File: src/rtl/timebase_sampler_pkg.sv
// timebase_pkg: shared definitions for the timebase sampler slice.
//   BASE_W / BASE_MAX : width and largest value of the timebase index.
//   tb_state_t        : sampler state (idle / capturing a frame).
//   tb_period()       : sample period in clk50 cycles for a given index.
package timebase_pkg;

  localparam int BASE_W   = 3;
  localparam int BASE_MAX = 7;

  typedef enum logic {
    TB_IDLE,
    TB_CAPTURE
  } tb_state_t;

  // Each step up in the timebase index doubles the sample period.
  function automatic int unsigned tb_period(input logic [BASE_W-1:0] base,
                                            input int unsigned       div_base);
    return div_base << base;
  endfunction

endpackage

File: src/rtl/timebase_sampler_if.sv
// timebase_sampler_if: bundles the selector-side inputs and the capture-side
// outputs of the timebase sampler.
//   base, base_chg, arm              : from the timebase selector / control
//   sample_en, wr_en, wr_addr        : ADC strobe and capture-RAM write port
//   cur_base, busy, frame_done       : status
// Modports: master drives the requests and observes status; slave is the
// sampler itself.
interface timebase_sampler_if #(
  parameter int ADDR_W = 9
);
  import timebase_pkg::*;

  logic [BASE_W-1:0] base;
  logic              base_chg;
  logic              arm;
  logic              sample_en;
  logic              wr_en;
  logic [ADDR_W-1:0] wr_addr;
  logic [BASE_W-1:0] cur_base;
  logic              busy;
  logic              frame_done;

  modport master (
    output base, base_chg, arm,
    input  sample_en, wr_en, wr_addr, cur_base, busy, frame_done
  );

  modport slave (
    input  base, base_chg, arm,
    output sample_en, wr_en, wr_addr, cur_base, busy, frame_done
  );

endinterface

File: src/rtl/timebase_sampler_divider.sv
// tb_divider: free-running sample-period divider.
//   clk50  : system clock
//   rst    : synchronous active-high reset
//   clear  : forces the count back to 0 on the next edge
//   period : current sample period P (1 .. 2^DIV_W)
//   tick   : high while the count sits at P-1 (last cycle of a period)
// The counter wraps to 0 by itself after a tick.
module tb_divider #(
  parameter int DIV_W = 7
) (
  input  logic           clk50,
  input  logic           rst,
  input  logic           clear,
  input  logic [DIV_W:0] period,
  output logic           tick
);

  logic [DIV_W-1:0] div_q;
  logic [DIV_W-1:0] div_d;

  // The period needs one more bit than the count, so compare at period width.
  assign tick = ({1'b0, div_q} == (period - (DIV_W+1)'(1)));

  always_comb begin
    div_d = div_q;
    if (clear || tick) begin
      div_d = '0;
    end else begin
      div_d = div_q + DIV_W'(1);
    end
  end

  always_ff @(posedge clk50) begin
    if (rst) begin
      div_q <= '0;
    end else begin
      div_q <= div_d;
    end
  end

endmodule

File: src/rtl/timebase_sampler.sv
// timebase_sampler: generates the ADC sample strobe and capture-RAM write
// stream for one acquisition frame of 2^ADDR_W samples, one sample every
// DIV_BASE << cur_base cycles of clk50.
//   clk50 : system clock        rst : synchronous active-high reset
//   bus   : timebase_sampler_if.slave (base/base_chg/arm in,
//           sample_en/wr_en/wr_addr/cur_base/busy/frame_done out)
// Optional feature: define TIMEBASE_AUTO_REARM_EN to start the next frame
// immediately after each completed frame instead of returning to idle.
module timebase_sampler
  import timebase_pkg::*;
#(
  parameter int          ADDR_W   = 9,
  parameter int unsigned DIV_BASE = 1
) (
  input  logic               clk50,
  input  logic               rst,
  timebase_sampler_if.slave  bus
);

  // Count must reach DIV_BASE*128 - 1 (the period at the slowest timebase).
  localparam int DIV_W = $clog2(DIV_BASE * 128);

  tb_state_t         state_q,    state_d;
  logic [BASE_W-1:0] cur_base_q, cur_base_d;
  logic [ADDR_W-1:0] wr_addr_q,  wr_addr_d;
  logic              frame_done_q, frame_done_d;

  logic [DIV_W:0]    period;
  logic              tick;
  logic              div_clear;
  logic              busy;
  logic              sample_en;

  assign period = (DIV_W+1)'(tb_period(cur_base_q, DIV_BASE));

  // Divider is held at 0 while idle, so an arm always starts from a fresh
  // period; a timebase change restarts the period as well.
  assign div_clear = (state_q == TB_IDLE) || bus.base_chg;

  tb_divider #(
    .DIV_W (DIV_W)
  ) u_divider (
    .clk50  (clk50),
    .rst    (rst),
    .clear  (div_clear),
    .period (period),
    .tick   (tick)
  );

  always_ff @(posedge clk50) begin
    if (rst) begin
      state_q      <= TB_IDLE;
      cur_base_q   <= '0;
      wr_addr_q    <= '0;
      frame_done_q <= 1'b0;
    end else begin
      state_q      <= state_d;
      cur_base_q   <= cur_base_d;
      wr_addr_q    <= wr_addr_d;
      frame_done_q <= frame_done_d;
    end
  end

  always_comb begin
    state_d      = state_q;
    cur_base_d   = cur_base_q;
    wr_addr_d    = wr_addr_q;
    frame_done_d = 1'b0;
    case (state_q)
      TB_IDLE: begin
        if (bus.base_chg || bus.arm) begin
          cur_base_d = bus.base;
        end
        if (bus.arm) begin
          wr_addr_d = '0;
          state_d   = TB_CAPTURE;
        end
      end
      TB_CAPTURE: begin
        if (bus.base_chg) begin
          cur_base_d = bus.base;
          wr_addr_d  = '0;
        end else if (sample_en) begin
          if (wr_addr_q == '1) begin
            frame_done_d = 1'b1;
            wr_addr_d    = '0;
`ifdef TIMEBASE_AUTO_REARM_EN
            state_d      = TB_CAPTURE;
`else
            state_d      = TB_IDLE;
`endif
          end else begin
            wr_addr_d = wr_addr_q + ADDR_W'(1);
          end
        end
      end
      default: state_d = TB_IDLE;
    endcase
  end

  // A timebase change suppresses the strobe even when the period expires.
  always_comb begin
    busy      = (state_q == TB_CAPTURE);
    sample_en = busy && tick && !bus.base_chg;
  end

  assign bus.sample_en  = sample_en;
  assign bus.wr_en      = sample_en;
  assign bus.wr_addr    = wr_addr_q;
  assign bus.cur_base   = cur_base_q;
  assign bus.busy       = busy;
  assign bus.frame_done = frame_done_q;

endmodule

File: src/flat_wrapper.sv
// flat-port wrapper written by rule: the top's interface ports become plain ports
module timebase_sampler_flat import timebase_pkg::*;
#(
  parameter int          ADDR_W   = 9,
  parameter int unsigned DIV_BASE = 1
)
  (clk50, rst, bus_base, bus_base_chg, bus_arm, bus_sample_en, bus_wr_en, bus_wr_addr, bus_cur_base, bus_busy, bus_frame_done);
  timebase_sampler_if #(.ADDR_W(ADDR_W)) bus_i ();
  input  logic clk50;
  input  logic rst;
  input wire logic [$bits(bus_i.base)-1:0] bus_base;
  input wire logic [$bits(bus_i.base_chg)-1:0] bus_base_chg;
  input wire logic [$bits(bus_i.arm)-1:0] bus_arm;
  output wire logic [$bits(bus_i.sample_en)-1:0] bus_sample_en;
  output wire logic [$bits(bus_i.wr_en)-1:0] bus_wr_en;
  output wire logic [$bits(bus_i.wr_addr)-1:0] bus_wr_addr;
  output wire logic [$bits(bus_i.cur_base)-1:0] bus_cur_base;
  output wire logic [$bits(bus_i.busy)-1:0] bus_busy;
  output wire logic [$bits(bus_i.frame_done)-1:0] bus_frame_done;
  assign bus_i.base = bus_base;
  assign bus_i.base_chg = bus_base_chg;
  assign bus_i.arm = bus_arm;
  assign bus_sample_en = bus_i.sample_en;
  assign bus_wr_en = bus_i.wr_en;
  assign bus_wr_addr = bus_i.wr_addr;
  assign bus_cur_base = bus_i.cur_base;
  assign bus_busy = bus_i.busy;
  assign bus_frame_done = bus_i.frame_done;
  timebase_sampler #(.ADDR_W(ADDR_W), .DIV_BASE(DIV_BASE)) u_core (.clk50(clk50), .rst(rst), .bus(bus_i));
endmodule
File: config.mk
export PLATFORM = asap7
export DESIGN_NAME = timebase_sampler_flat
export DESIGN_NICKNAME = d
export VERILOG_FILES = /design/src/rtl/timebase_sampler_pkg.sv /design/src/rtl/timebase_sampler_if.sv /design/src/rtl/timebase_sampler_divider.sv /design/src/rtl/timebase_sampler.sv /design/src/flat_wrapper.sv
export SDC_FILE = /design/constraint.sdc
export NUM_CORES = 1
export LEC_CHECK = 0
export ABC_AREA = 1
export BUFFER_PORTS_ARGS = -buffer_cell BUFx4_ASAP7_75t_R
export CORE_ASPECT_RATIO = 0.6
export CORE_UTILIZATION = 55
export CORNER = BC
export CTS_CLUSTER_SIZE = 24
export DETAILED_ROUTE_END_ITERATION = 8
export HOLD_SLACK_MARGIN = 6.0
export PLACE_DENSITY = 0.87
export RECOVER_POWER = 50
export SYNTH_ARGS = -nofsm -noshare
export SYNTH_HDL_FRONTEND = slang
export SYNTH_HIERARCHICAL = 1
export SYNTH_MINIMUM_KEEP_SIZE = 0
export SYNTH_SLANG_ARGS = --single-unit
File: constraint.sdc
# times in ps, capacitances in fF
create_clock -name clk50 -period 410 [get_ports clk50]
set_input_delay 41 -clock clk50 [delete_from_list [all_inputs] [get_ports clk50]]
set_output_delay 41 -clock clk50 [all_outputs]
set_load 1 [all_outputs]
==> results of run 1 <==
worst max path at each step:
| stage | start | to | slack (ps) | cells after the start |
|---|---|---|---|---|
| final | u_core/bus.cur_base[0] | bus_wr_en | 45 | 11 |
| after global routing | u_core/bus.cur_base[0] | bus_wr_en | 37 | 11 |
| after CTS | u_core/bus.cur_base[0] | bus_wr_en | 58 | 11 |
| after floorplan | u_core/bus.cur_base[1] | u_core/bus.wr_addr[6] | 104 | 14 |
| after global placement | u_core/bus.cur_base[0] | u_core/bus.wr_addr[6] | 74 | 14 |
| after detailed placement | u_core/bus.cur_base[0] | u_core/bus.wr_addr[6] | 66 | 14 |
cell usage after synthesis:
master / n
NOR2x1: 36
INVx1: 27
DFFHQNx1: 21
NAND2x1: 21
AND3x1: 11
OAI21x1: 11
XOR2x2: 9
AOI21x1: 7
AND2x2: 5
NOR3x1: 4
XOR2x1: 4
OA211x2: 3
XNOR2x2: 3
BUFx2: 2
BUFx6f: 2
INVx2: 2
NAND2x2: 2
NAND3x1: 2
AO21x1: 1
AOI211x1: 1
BUFx4f: 1
NOR2x2: 1
OR2x2: 1
cell families after synthesis:
family	Yosys count	synth area share [%]
AOI/OAI and AO/OA	23	12.80
buffers and inverters	34	8.741
DFF	21	28.91
xor gates and xnor gates	16	12.39
and+or+nand+nor	83	37.16
metal layers:
metal  vias to the layer above  wire, µm  part of all wire, %  global-route usage (%)
M1                         574         -                    -                       -
M6                           0         0                    0                       0
M4                          18        33                  9.2                   2.818
M3                          81       158                   44                   13.44
M2                         764       157                   44                   16.74
M5                           0        10                  2.8                   2.374
M7                           -         0                    0                       0
final cells by class:
cell class	count	area, µm²	share of cell area (%)
flip-flops and latches	21	6.124	25.41
clock buffers	4	0.2916	1.210
well taps	34	0.9914	4.114
inverters	29	1.298	5.384
repair buffers	22	2.245	9.316
multi-input cells	122	13.15	54.57
power breakdown:
part           internal (W)  switching [W]
Clock             0.0000131      0.0000239
Combinational     0.0000218      0.0000282
Sequential        0.0000789     0.00000317
metrics by stage:
step,total power (W),instance area [µm²],hold slack [ps],setup WS [ps]
global placement,0.0001346,23.87,49.58,74.10
finish,0.0001690,24.10,17.28,44.98
global route,0.0001736,24.10,15.68,36.52
floorplan,0.0001290,21.18,37.40,103.9
CTS,0.0001700,24.16,16.45,57.93
detailed placement,0.0001354,23.87,51.08,65.83
sequential cells by signal (all words and copies together) (netlist names):
register and cells:
u_core/bus.wr_addr 9, u_core/u_divider/div_q 7, u_core/bus.busy 1, u_core/bus.frame_done 1, u_core/bus.cur_base 3
cell usage in the layout, fill, tap and decap left out:
cell type  netlist  final
OA211x2          3      3
AND3x1          11     11
NAND2x1         21     21
XOR2x2           9      9
OAI21x1         11     11
NAND3x1          2      2
BUFx4            0     22
INVx1           27     27
AOI211x1         1      1
NOR3x1           4      4
DFFHQNx1        21     21
INVx2            2      2
XNOR2x2          3      3
NAND2x2          2      2
NOR2x1          36     37
AND2x2           5      5
OR2x2            1      1
AO21x1           1      1
BUFx2            2      4
AOI21x1          7      7
XOR2x1           4      4
==> impl_metrics.env, run 1 <==
export IMPL_status="finished clean"
export IMPL_root_buffer="BUFx2"
export IMPL_crit_slowest_cell="DFFHQNx1"
export IMPL_cts_setup_buffers=0
export IMPL_worstSetupPathType="register to output port"
export IMPL_utilization_pct=66.15
export IMPL_critPathArrivalTime_ps=324
export IMPL_firstDrtPassIters=2
export IMPL_grt_pass1_vias=1368
export IMPL_die_area_um2=68.15
export IMPL_synth_top_cell_by_area="DFFHQNx1"
export IMPL_clkTransAtPathRegs_ps=26
export IMPL_crit_chain="INVx1 -> AND3x1 -> NOR2x1 -> NAND2x2 -> OAI21x1 -> NAND2x1 -> XOR2x1 -> NAND2x1 -> NOR2x1 -> AND2x2 -> BUFx4"
export IMPL_hold_violations=0
export IMPL_io_pins=23
export IMPL_synthTopCellsByArea="DFFHQNx1 29%, NOR2x1 15%, NAND2x1 8.7%, XOR2x2 6.8%, OAI21x1 6.1%"
export IMPL_synth_avg_cell_area_um2=0.1197
export IMPL_clock_sinks=21
export IMPL_dp_cells=228
export IMPL_synth_distinct_cells=23
export IMPL_crit_buf_inv=2
export IMPL_cts_buffers=3
export IMPL_fmax_mhz=2740
export IMPL_ys_seq_area_share_pct=28.91
export IMPL_wl_um=359
export IMPL_drtAntennaViolNets=0
export IMPL_die_h_um=6.807
export IMPL_num_rows=17
export IMPL_drc=0
export IMPL_htreeDepth=1
export IMPL_drive_gt1_share_pct=25.76
export IMPL_grt_pass1_wl_um=604
export IMPL_cts_buffer_depth=2
export IMPL_fin_setup_tns_ps=0
export IMPL_gp_congestion=0.5380
export IMPL_finalCritPeriodShare_pct=89.03
export IMPL_worst_slew_pin_slew_ps=76.56
export IMPL_post_cts_resized=0
export IMPL_grt_max_degree=12
export IMPL_cpPeakStageDelay_ps=53
export IMPL_coreArea_um2=36.44
export IMPL_syn_area_um2=21.19
export IMPL_worstSetupEndpointType="output port"
export IMPL_powerDensity_mw_per_mm2=7010
export IMPL_layout_min_cycle_time_ps=365.0
export IMPL_timing_rr_end="u_core/bus.wr_addr[6]"
export IMPL_dr_total_vias=1437
export IMPL_diodes=0
export IMPL_instances_no_fill=232
export IMPL_critPathTopFamily="simple AND/OR/NAND/NOR gates"
export IMPL_die_w_um=10.01
export IMPL_cts_tree="done"
export IMPL_slew_headroom_pct=76.07
export IMPL_insertion_delay_ps=35
export IMPL_area_growth_syn_to_layout_pct=13.76
export IMPL_drt_iter0_markers=6
export IMPL_rsz0062_at_grt="no"
export IMPL_synth_top_area_share_pct=28.91
export IMPL_slew_viol_final=0
export IMPL_path_max_fanout=6
export IMPL_r2r_setup_slack_ps=54
export IMPL_hold_path_end="u_core/bus.frame_done"
export IMPL_detailed_place_hpwl_um=300.4
export IMPL_synth_warnings=34
export IMPL_synth_cells=177
export IMPL_holdPathStages=2
export IMPL_synth_nets=184
export IMPL_hp_class="input port to register"
export IMPL_peakVddDrop_mv=2.090
export IMPL_grt_ovfl_total=0
export IMPL_finClkSkew_ps=3.139
export IMPL_wl_per_cell_um=1.547
export IMPL_hold_start="rst"
export IMPL_layout_nets=206
export IMPL_crit_required_ps=369
export IMPL_timing_rr_start="u_core/bus.cur_base[0]"
export IMPL_cts_hold_buf=0
export IMPL_critPathLaunchType="register"
export IMPL_start_util_pct=58.14
export IMPL_yosys_register_bits=21
export IMPL_viasPerCell=6.194
export IMPL_setup_viol_count_final=0
export IMPL_grtUsageTotal_pct=7.248
export IMPL_numPortBuffers=22
export IMPL_maxCapViolations=0
export IMPL_nFillCells=180
export IMPL_r2r_cells=14
export IMPL_leakage_nw=15.30
No activity file was read; power rests on OpenSTA's default activity.
==> run 2: changes to the inputs <==
--- a/config.mk
+++ b/config.mk
@@ -10,6 +10,7 @@
 export CORE_ASPECT_RATIO = 0.6
 export CORE_UTILIZATION = 55
 export CORNER = BC
+export CTS_BUF_LIST = BUFx8_ASAP7_75t_R
 export CTS_CLUSTER_SIZE = 24
 export DETAILED_ROUTE_END_ITERATION = 8
 export HOLD_SLACK_MARGIN = 6.0
==> impl_metrics.env, run 2 (same netlist as run 1, synthesis figures left out) <==
export IMPL_status="finished clean"
export IMPL_cts_buffer_depth=2
export IMPL_grt_max_degree=12
export IMPL_powerDensity_mw_per_mm2=7860
export IMPL_crit_chain="INVx1 -> AND3x1 -> NOR2x1 -> NAND2x2 -> OAI21x1 -> NAND2x1 -> XOR2x1 -> NAND2x1 -> NOR2x1 -> AND2x2 -> BUFx4"
export IMPL_cts_buffers=3
export IMPL_crit_required_ps=369
export IMPL_die_h_um=6.807
export IMPL_utilization_pct=66.91
export IMPL_path_max_fanout=6
export IMPL_setup_viol_count_final=0
export IMPL_dr_total_vias=1398
export IMPL_finalCritPeriodShare_pct=87.98
export IMPL_hold_violations=0
export IMPL_largest_reg_flops=9
export IMPL_finClkSkew_ps=1.775
export IMPL_root_buffer="BUFx8"
export IMPL_firstDrtPassIters=3
export IMPL_fmax_mhz=2772
export IMPL_leakage_nw=15.60
export IMPL_cts_hold_buf=0
export IMPL_grtUsagem4_pct=2.998
export IMPL_gp_congestion=0.5380
export IMPL_drtAntennaViolNets=0
export IMPL_slew_headroom_pct=76.12
export IMPL_start_util_pct=58.14
export IMPL_slew_viol_final=0
export IMPL_grtUsageTotal_pct=7.315
export IMPL_hp_class="input port to register"
export IMPL_setup_slack_ps=49.26
export IMPL_diodes=0
export IMPL_grt_pass1_vias=1372
export IMPL_crit_slowest_cell="DFFHQNx1"
export IMPL_fin_setup_tns_ps=0
export IMPL_grt_pass1_wl_um=607
export IMPL_worstSetupEndpointType="output port"
export IMPL_maxCapViolations=0
export IMPL_globalRoutem3Util_pct=13.54
export IMPL_pre_cts_ws_ps=65.83
export IMPL_rsz0062_at_grt="no"
export IMPL_cts_setup_buffers=0
export IMPL_io_pins=23
export IMPL_insertion_delay_ps=35
export IMPL_clkTransAtPathRegs_ps=12
export IMPL_coreArea_um2=36.44
export IMPL_layout_min_cycle_time_ps=360.7
export IMPL_cpPeakStageDelay_ps=49
export IMPL_area_growth_syn_to_layout_pct=15.07
export IMPL_wl_um=361
export IMPL_drive_gt1_share_pct=25.25
export IMPL_post_cts_resized=0
export IMPL_drc=0
export IMPL_htreeDepth=1
export IMPL_drt_iter0_markers=7
export IMPL_nFillCells=179
export IMPL_final_common_cell="NOR2x1"
export IMPL_mostFrequentLayoutCells="37 x NOR2x1, 28 x INVx1, 22 x BUFx4"
export IMPL_worstSetupPathType="register to output port"
export IMPL_peakVddDrop_mv=2.691
export IMPL_die_w_um=10.01
export IMPL_critPathLaunchType="register"
export IMPL_wl_per_cell_um=1.556
export IMPL_cts_tree="done"
export IMPL_viasPerCell=6.026
export IMPL_num_rows=17
export IMPL_busiest_layer="M2"
export IMPL_detailed_place_hpwl_um=300.4
export IMPL_critPathArrivalTime_ps=320
export IMPL_die_area_um2=68.15
export IMPL_layout_nets=206
export IMPL_clock_sinks=21
export IMPL_grt_use_m2_pct=16.80
export IMPL_worst_slew_pin_slew_ps=76.43
export IMPL_numPortBuffers=22
export IMPL_grt_ovfl_total=0
run 2: cell types whose count changed in the layout (fill, tap and decap cells not counted):
| cell | change |
|---|---|
| BUFx2 | -4 |
| BUFx8 | +3 |
| INVx1 | +1 |
run 2: power by group:
part / internal [W] / total [W] / leakage [nW] / switching (W)
logic: 0.0000218 / 0.0000500 / 11.7 / 0.0000282
registers: 0.0000795 / 0.0000827 / 3.44 / 0.00000316
clock network: 0.0000338 / 0.0000589 / 0.473 / 0.0000251
run 2: layout make-up:
class	count	area, µm²	share of cell area (%)
timing repair buffer	22	2.245	9.211
inverter	29	1.298	5.323
clock buffer	3	0.5249	2.153
clock inverter	1	0.04374	0.1794
sequential	21	6.124	25.12
tap	34	0.9914	4.067
multi-input combinational	122	13.15	53.95
run 2: routing by layer:
metal  share of wire [%]  vias to the layer above  wire (µm)
M4                   8.9                       18         32
M5                   3.0                        0         11
M1                     -                      576          -
M7                     0                        -          0
M2                    43                      730        157
M6                     0                        0          0
M3                    44                       74        159
run 2: path summary, 6_finish.rpt:
check	start	end	slack, ps	depth (start not counted)
worst max-delay path	u_core/bus.cur_base[0]	bus_wr_en	49	11
worst min-delay path	rst	u_core/bus.frame_done	21	2
worst max register to register	u_core/bus.cur_base[0]	u_core/bus.wr_addr[6]	57	14
worst min register to register	u_core/bus.wr_addr[8]	u_core/bus.wr_addr[8]	52	2
run 2: metrics by stage:
stage | hold WS, ps | instances | total power (W) | area (µm²)
final | 20.53 | 232 | 0.0001916 | 24.38
after global placement | 49.58 | 228 | 0.0001346 | 23.87
after CTS | 19.85 | 232 | 0.0001927 | 24.44
after floorplan | 37.40 | 177 | 0.0001290 | 21.18
after detailed placement | 51.08 | 228 | 0.0001354 | 23.87
after global routing | 19.99 | 232 | 0.0001963 | 24.38
run 2: critical path, delay by kind of cell (launching register included):
family	cells	cell delay [ps]
AOI/OAI and AO/OA	1	10
xor gates and xnor gates	1	18
buffers and inverters	2	42
DFF	1	49
and+or+nand+nor	7	162
==> run 3: changes to the inputs <==
--- a/config.mk
+++ b/config.mk
@@ -18,6 +18,4 @@
 export RECOVER_POWER = 50
 export SYNTH_ARGS = -nofsm -noshare
 export SYNTH_HDL_FRONTEND = slang
-export SYNTH_HIERARCHICAL = 1
-export SYNTH_MINIMUM_KEEP_SIZE = 0
 export SYNTH_SLANG_ARGS = --single-unit
==> impl_metrics.env, run 3 <==
export IMPL_leakage_nw=15.36
export IMPL_synth_distinct_cells=26
export IMPL_drt_iter0_markers=41
export IMPL_die_area_um2=70.65
export IMPL_io_pins=23
export IMPL_setup_slack_ps=133.9
export IMPL_holdWs_ps=26.77
export IMPL_worstSetupPathType="register to output port"
export IMPL_cts_tree="done"
export IMPL_rsz0062_at_grt="no"
export IMPL_post_cts_resized=0
export IMPL_worst_slew_pin_slew_ps=71.32
export IMPL_wl_per_cell_um=1.533
export IMPL_peakVddDrop_mv=3.310
export IMPL_syn_area_um2=22.22
export IMPL_powerDensity_mw_per_mm2=7015
export IMPL_cts_buffer_depth=2
export IMPL_htreeDepth=1
export IMPL_root_buffer="BUFx8"
export IMPL_synth_avg_cell_area_um2=0.1284
export IMPL_die_w_um=10.21
export IMPL_die_h_um=6.923
export IMPL_viasPerCell=6.026
export IMPL_worstSetupEndpointType="output port"
export IMPL_synth_warnings=1
export IMPL_layout_nets=201
export IMPL_hold_path_end="u_core.bus.wr_addr[3]"
export IMPL_cts_hold_buf=0
export IMPL_wl_um=348
export IMPL_clock_sinks=21
export IMPL_grt_pass1_vias=1317
export IMPL_coreArea_um2=37.43
export IMPL_critPathLaunchType="register"
export IMPL_yosys_register_bits=21
export IMPL_holdPathStages=2
export IMPL_finalCritPeriodShare_pct=67.34
export IMPL_path_max_fanout=8
export IMPL_fmax_mhz=3622
export IMPL_area_growth_syn_to_layout_pct=12.73
export IMPL_maxCapViolations=0
export IMPL_crit_required_ps=369
export IMPL_gp_congestion=0.5314
export IMPL_nFillCells=182
export IMPL_timing_rr_end="u_core.u_divider.div_q[2]"
export IMPL_status="finished clean"
export IMPL_hold_start="rst"
export IMPL_fin_setup_tns_ps=0
export IMPL_synthTopCellsByArea="DFFHQNx1 28%, NAND2x1 11%, NOR2x1 9.1%, AOI21x1 7.3%, NOR3x2 6.6%"
export IMPL_grt_pass1_wl_um=601
export IMPL_start_util_pct=59.37
export IMPL_synth_common_cells="27 x INVx1, 27 x NAND2x1, 23 x NOR2x1"
export IMPL_crit_chain="NAND2x1 -> NOR3x1 -> OAI21x1 -> NOR2x1 -> NAND2x1 -> NOR2x1 -> BUFx4"
export IMPL_grt_max_degree=13
export IMPL_critPathTopFamily="simple AND/OR/NAND/NOR gates"
export IMPL_placed_cell_area_um2=24.57
export IMPL_drtAntennaViolNets=0
export IMPL_mostFrequentLayoutCells="28 x INVx1, 28 x NAND2x1, 23 x NOR2x1"
export IMPL_finClkSkew_ps=1.573
export IMPL_drive_gt1_share_pct=30.05
export IMPL_slew_headroom_pct=77.71
export IMPL_detailed_place_hpwl_um=293.4
export IMPL_r2r_setup_slack_ps=176
export IMPL_cts_buffers=3
export IMPL_grtUsagem4_pct=2.910
export IMPL_largest_reg_flops=9
export IMPL_globalRoutem3Util_pct=11.59
export IMPL_clkTransAtPathRegs_ps=12
export IMPL_busiest_layer="M2"
export IMPL_stdcell_area_um2=25.05
export IMPL_r2r_cells=7
export IMPL_synth_ff_type="DFFHQNx1"
export IMPL_slew_viol_final=0
export IMPL_critPathArrivalTime_ps=235
export IMPL_num_rows=17
export IMPL_hp_class="input port to register"
export IMPL_cpPeakStageDelay_ps=63
export IMPL_setup_viol_count_final=0
export IMPL_grtUsageTotal_pct=6.613
export IMPL_drc=0
export IMPL_synth_top_area_share_pct=27.56
export IMPL_hold_violations=0
export IMPL_ys_async_sr_fraction_pct=0
export IMPL_crit_buf_inv=1
export IMPL_ys_seq_area_share_pct=27.56
export IMPL_firstDrtPassIters=3
export IMPL_grt_use_m2_pct=16.31
export IMPL_insertion_delay_ps=35
export IMPL_crit_slowest_cell="DFFHQNx1"
export IMPL_seq_area_um2=6.124
export IMPL_dr_total_vias=1368
export IMPL_diodes=0
export IMPL_numPortBuffers=22
export IMPL_cts_setup_buffers=0
export IMPL_utilization_pct=66.93
export IMPL_grt_ovfl_total=0
export IMPL_pre_cts_ws_ps=179.4
export IMPL_timing_rr_start="u_core.bus.cur_base[2]"
export IMPL_layout_min_cycle_time_ps=276.1
export IMPL_synth_cells=173
export IMPL_synth_nets=180
export IMPL_synth_top_cell_by_area="DFFHQNx1"
export IMPL_multi_input_area_um2=13.82
run 3: stage by stage:
stage,instances,total power [W]
after floorplan,173,0.0001147
after global placement,223,0.0001180
after detailed placement,223,0.0001187
after CTS,227,0.0001769
after global routing,227,0.0001802
final,227,0.0001757
run 3: layout make-up:
cell class,instances,share of cell area [%]
Sequential cell,21,24.45
Multi-Input combinational cell,117,55.18
Inverter,29,5.122
Clock inverter,1,0.2328
Tap cell,34,3.958
Timing Repair Buffer,22,8.964
Clock buffer,3,2.095
run 3: how the worst max path moves through the flow:
stage                                       from                         to  slack [ps]  cells after the start
final                     u_core.bus.cur_base[2]              bus_sample_en         134                      7
after global placement    u_core.bus.cur_base[2]  u_core.u_divider.div_q[3]         186                      7
after global routing      u_core.bus.cur_base[2]              bus_sample_en         127                      7
after CTS                 u_core.bus.cur_base[2]              bus_sample_en         142                      7
after floorplan           u_core.bus.cur_base[2]                  bus_wr_en         217                      8
after detailed placement  u_core.bus.cur_base[2]              bus_sample_en         179                      7
run 3: power by group:
group	switching, W	internal, W	leakage, nW
Sequential	0.00000349	0.0000790	3.44
Combinational	0.0000194	0.0000137	11.4
Clock	0.0000261	0.0000340	0.489
Total	0.0000490	0.000127	15.4
run 3: logic make-up (layout without fill, tap and decap cells):
family	Yosys count	in the layout	synth area share, %
buffers and inverters	35	55	9.974
flip-flops	21	21	27.56
XOR/XNOR	14	14	10.37
AND/OR/NAND/NOR	77	77	38.32
AO/OA/AOI/OAI	26	26	13.78
run 3: per-layer routing:
| metal | up-vias | share of wire [%] | wire [µm] |
|---|---|---|---|
| M1 | 555 | - | - |
| M2 | 730 | 44 | 152 |
| M3 | 68 | 45 | 158 |
| M4 | 15 | 8.3 | 29 |
| M5 | 0 | 2.0 | 7 |
| M6 | 0 | 0 | 0 |
| M7 | - | 0 | 0 |
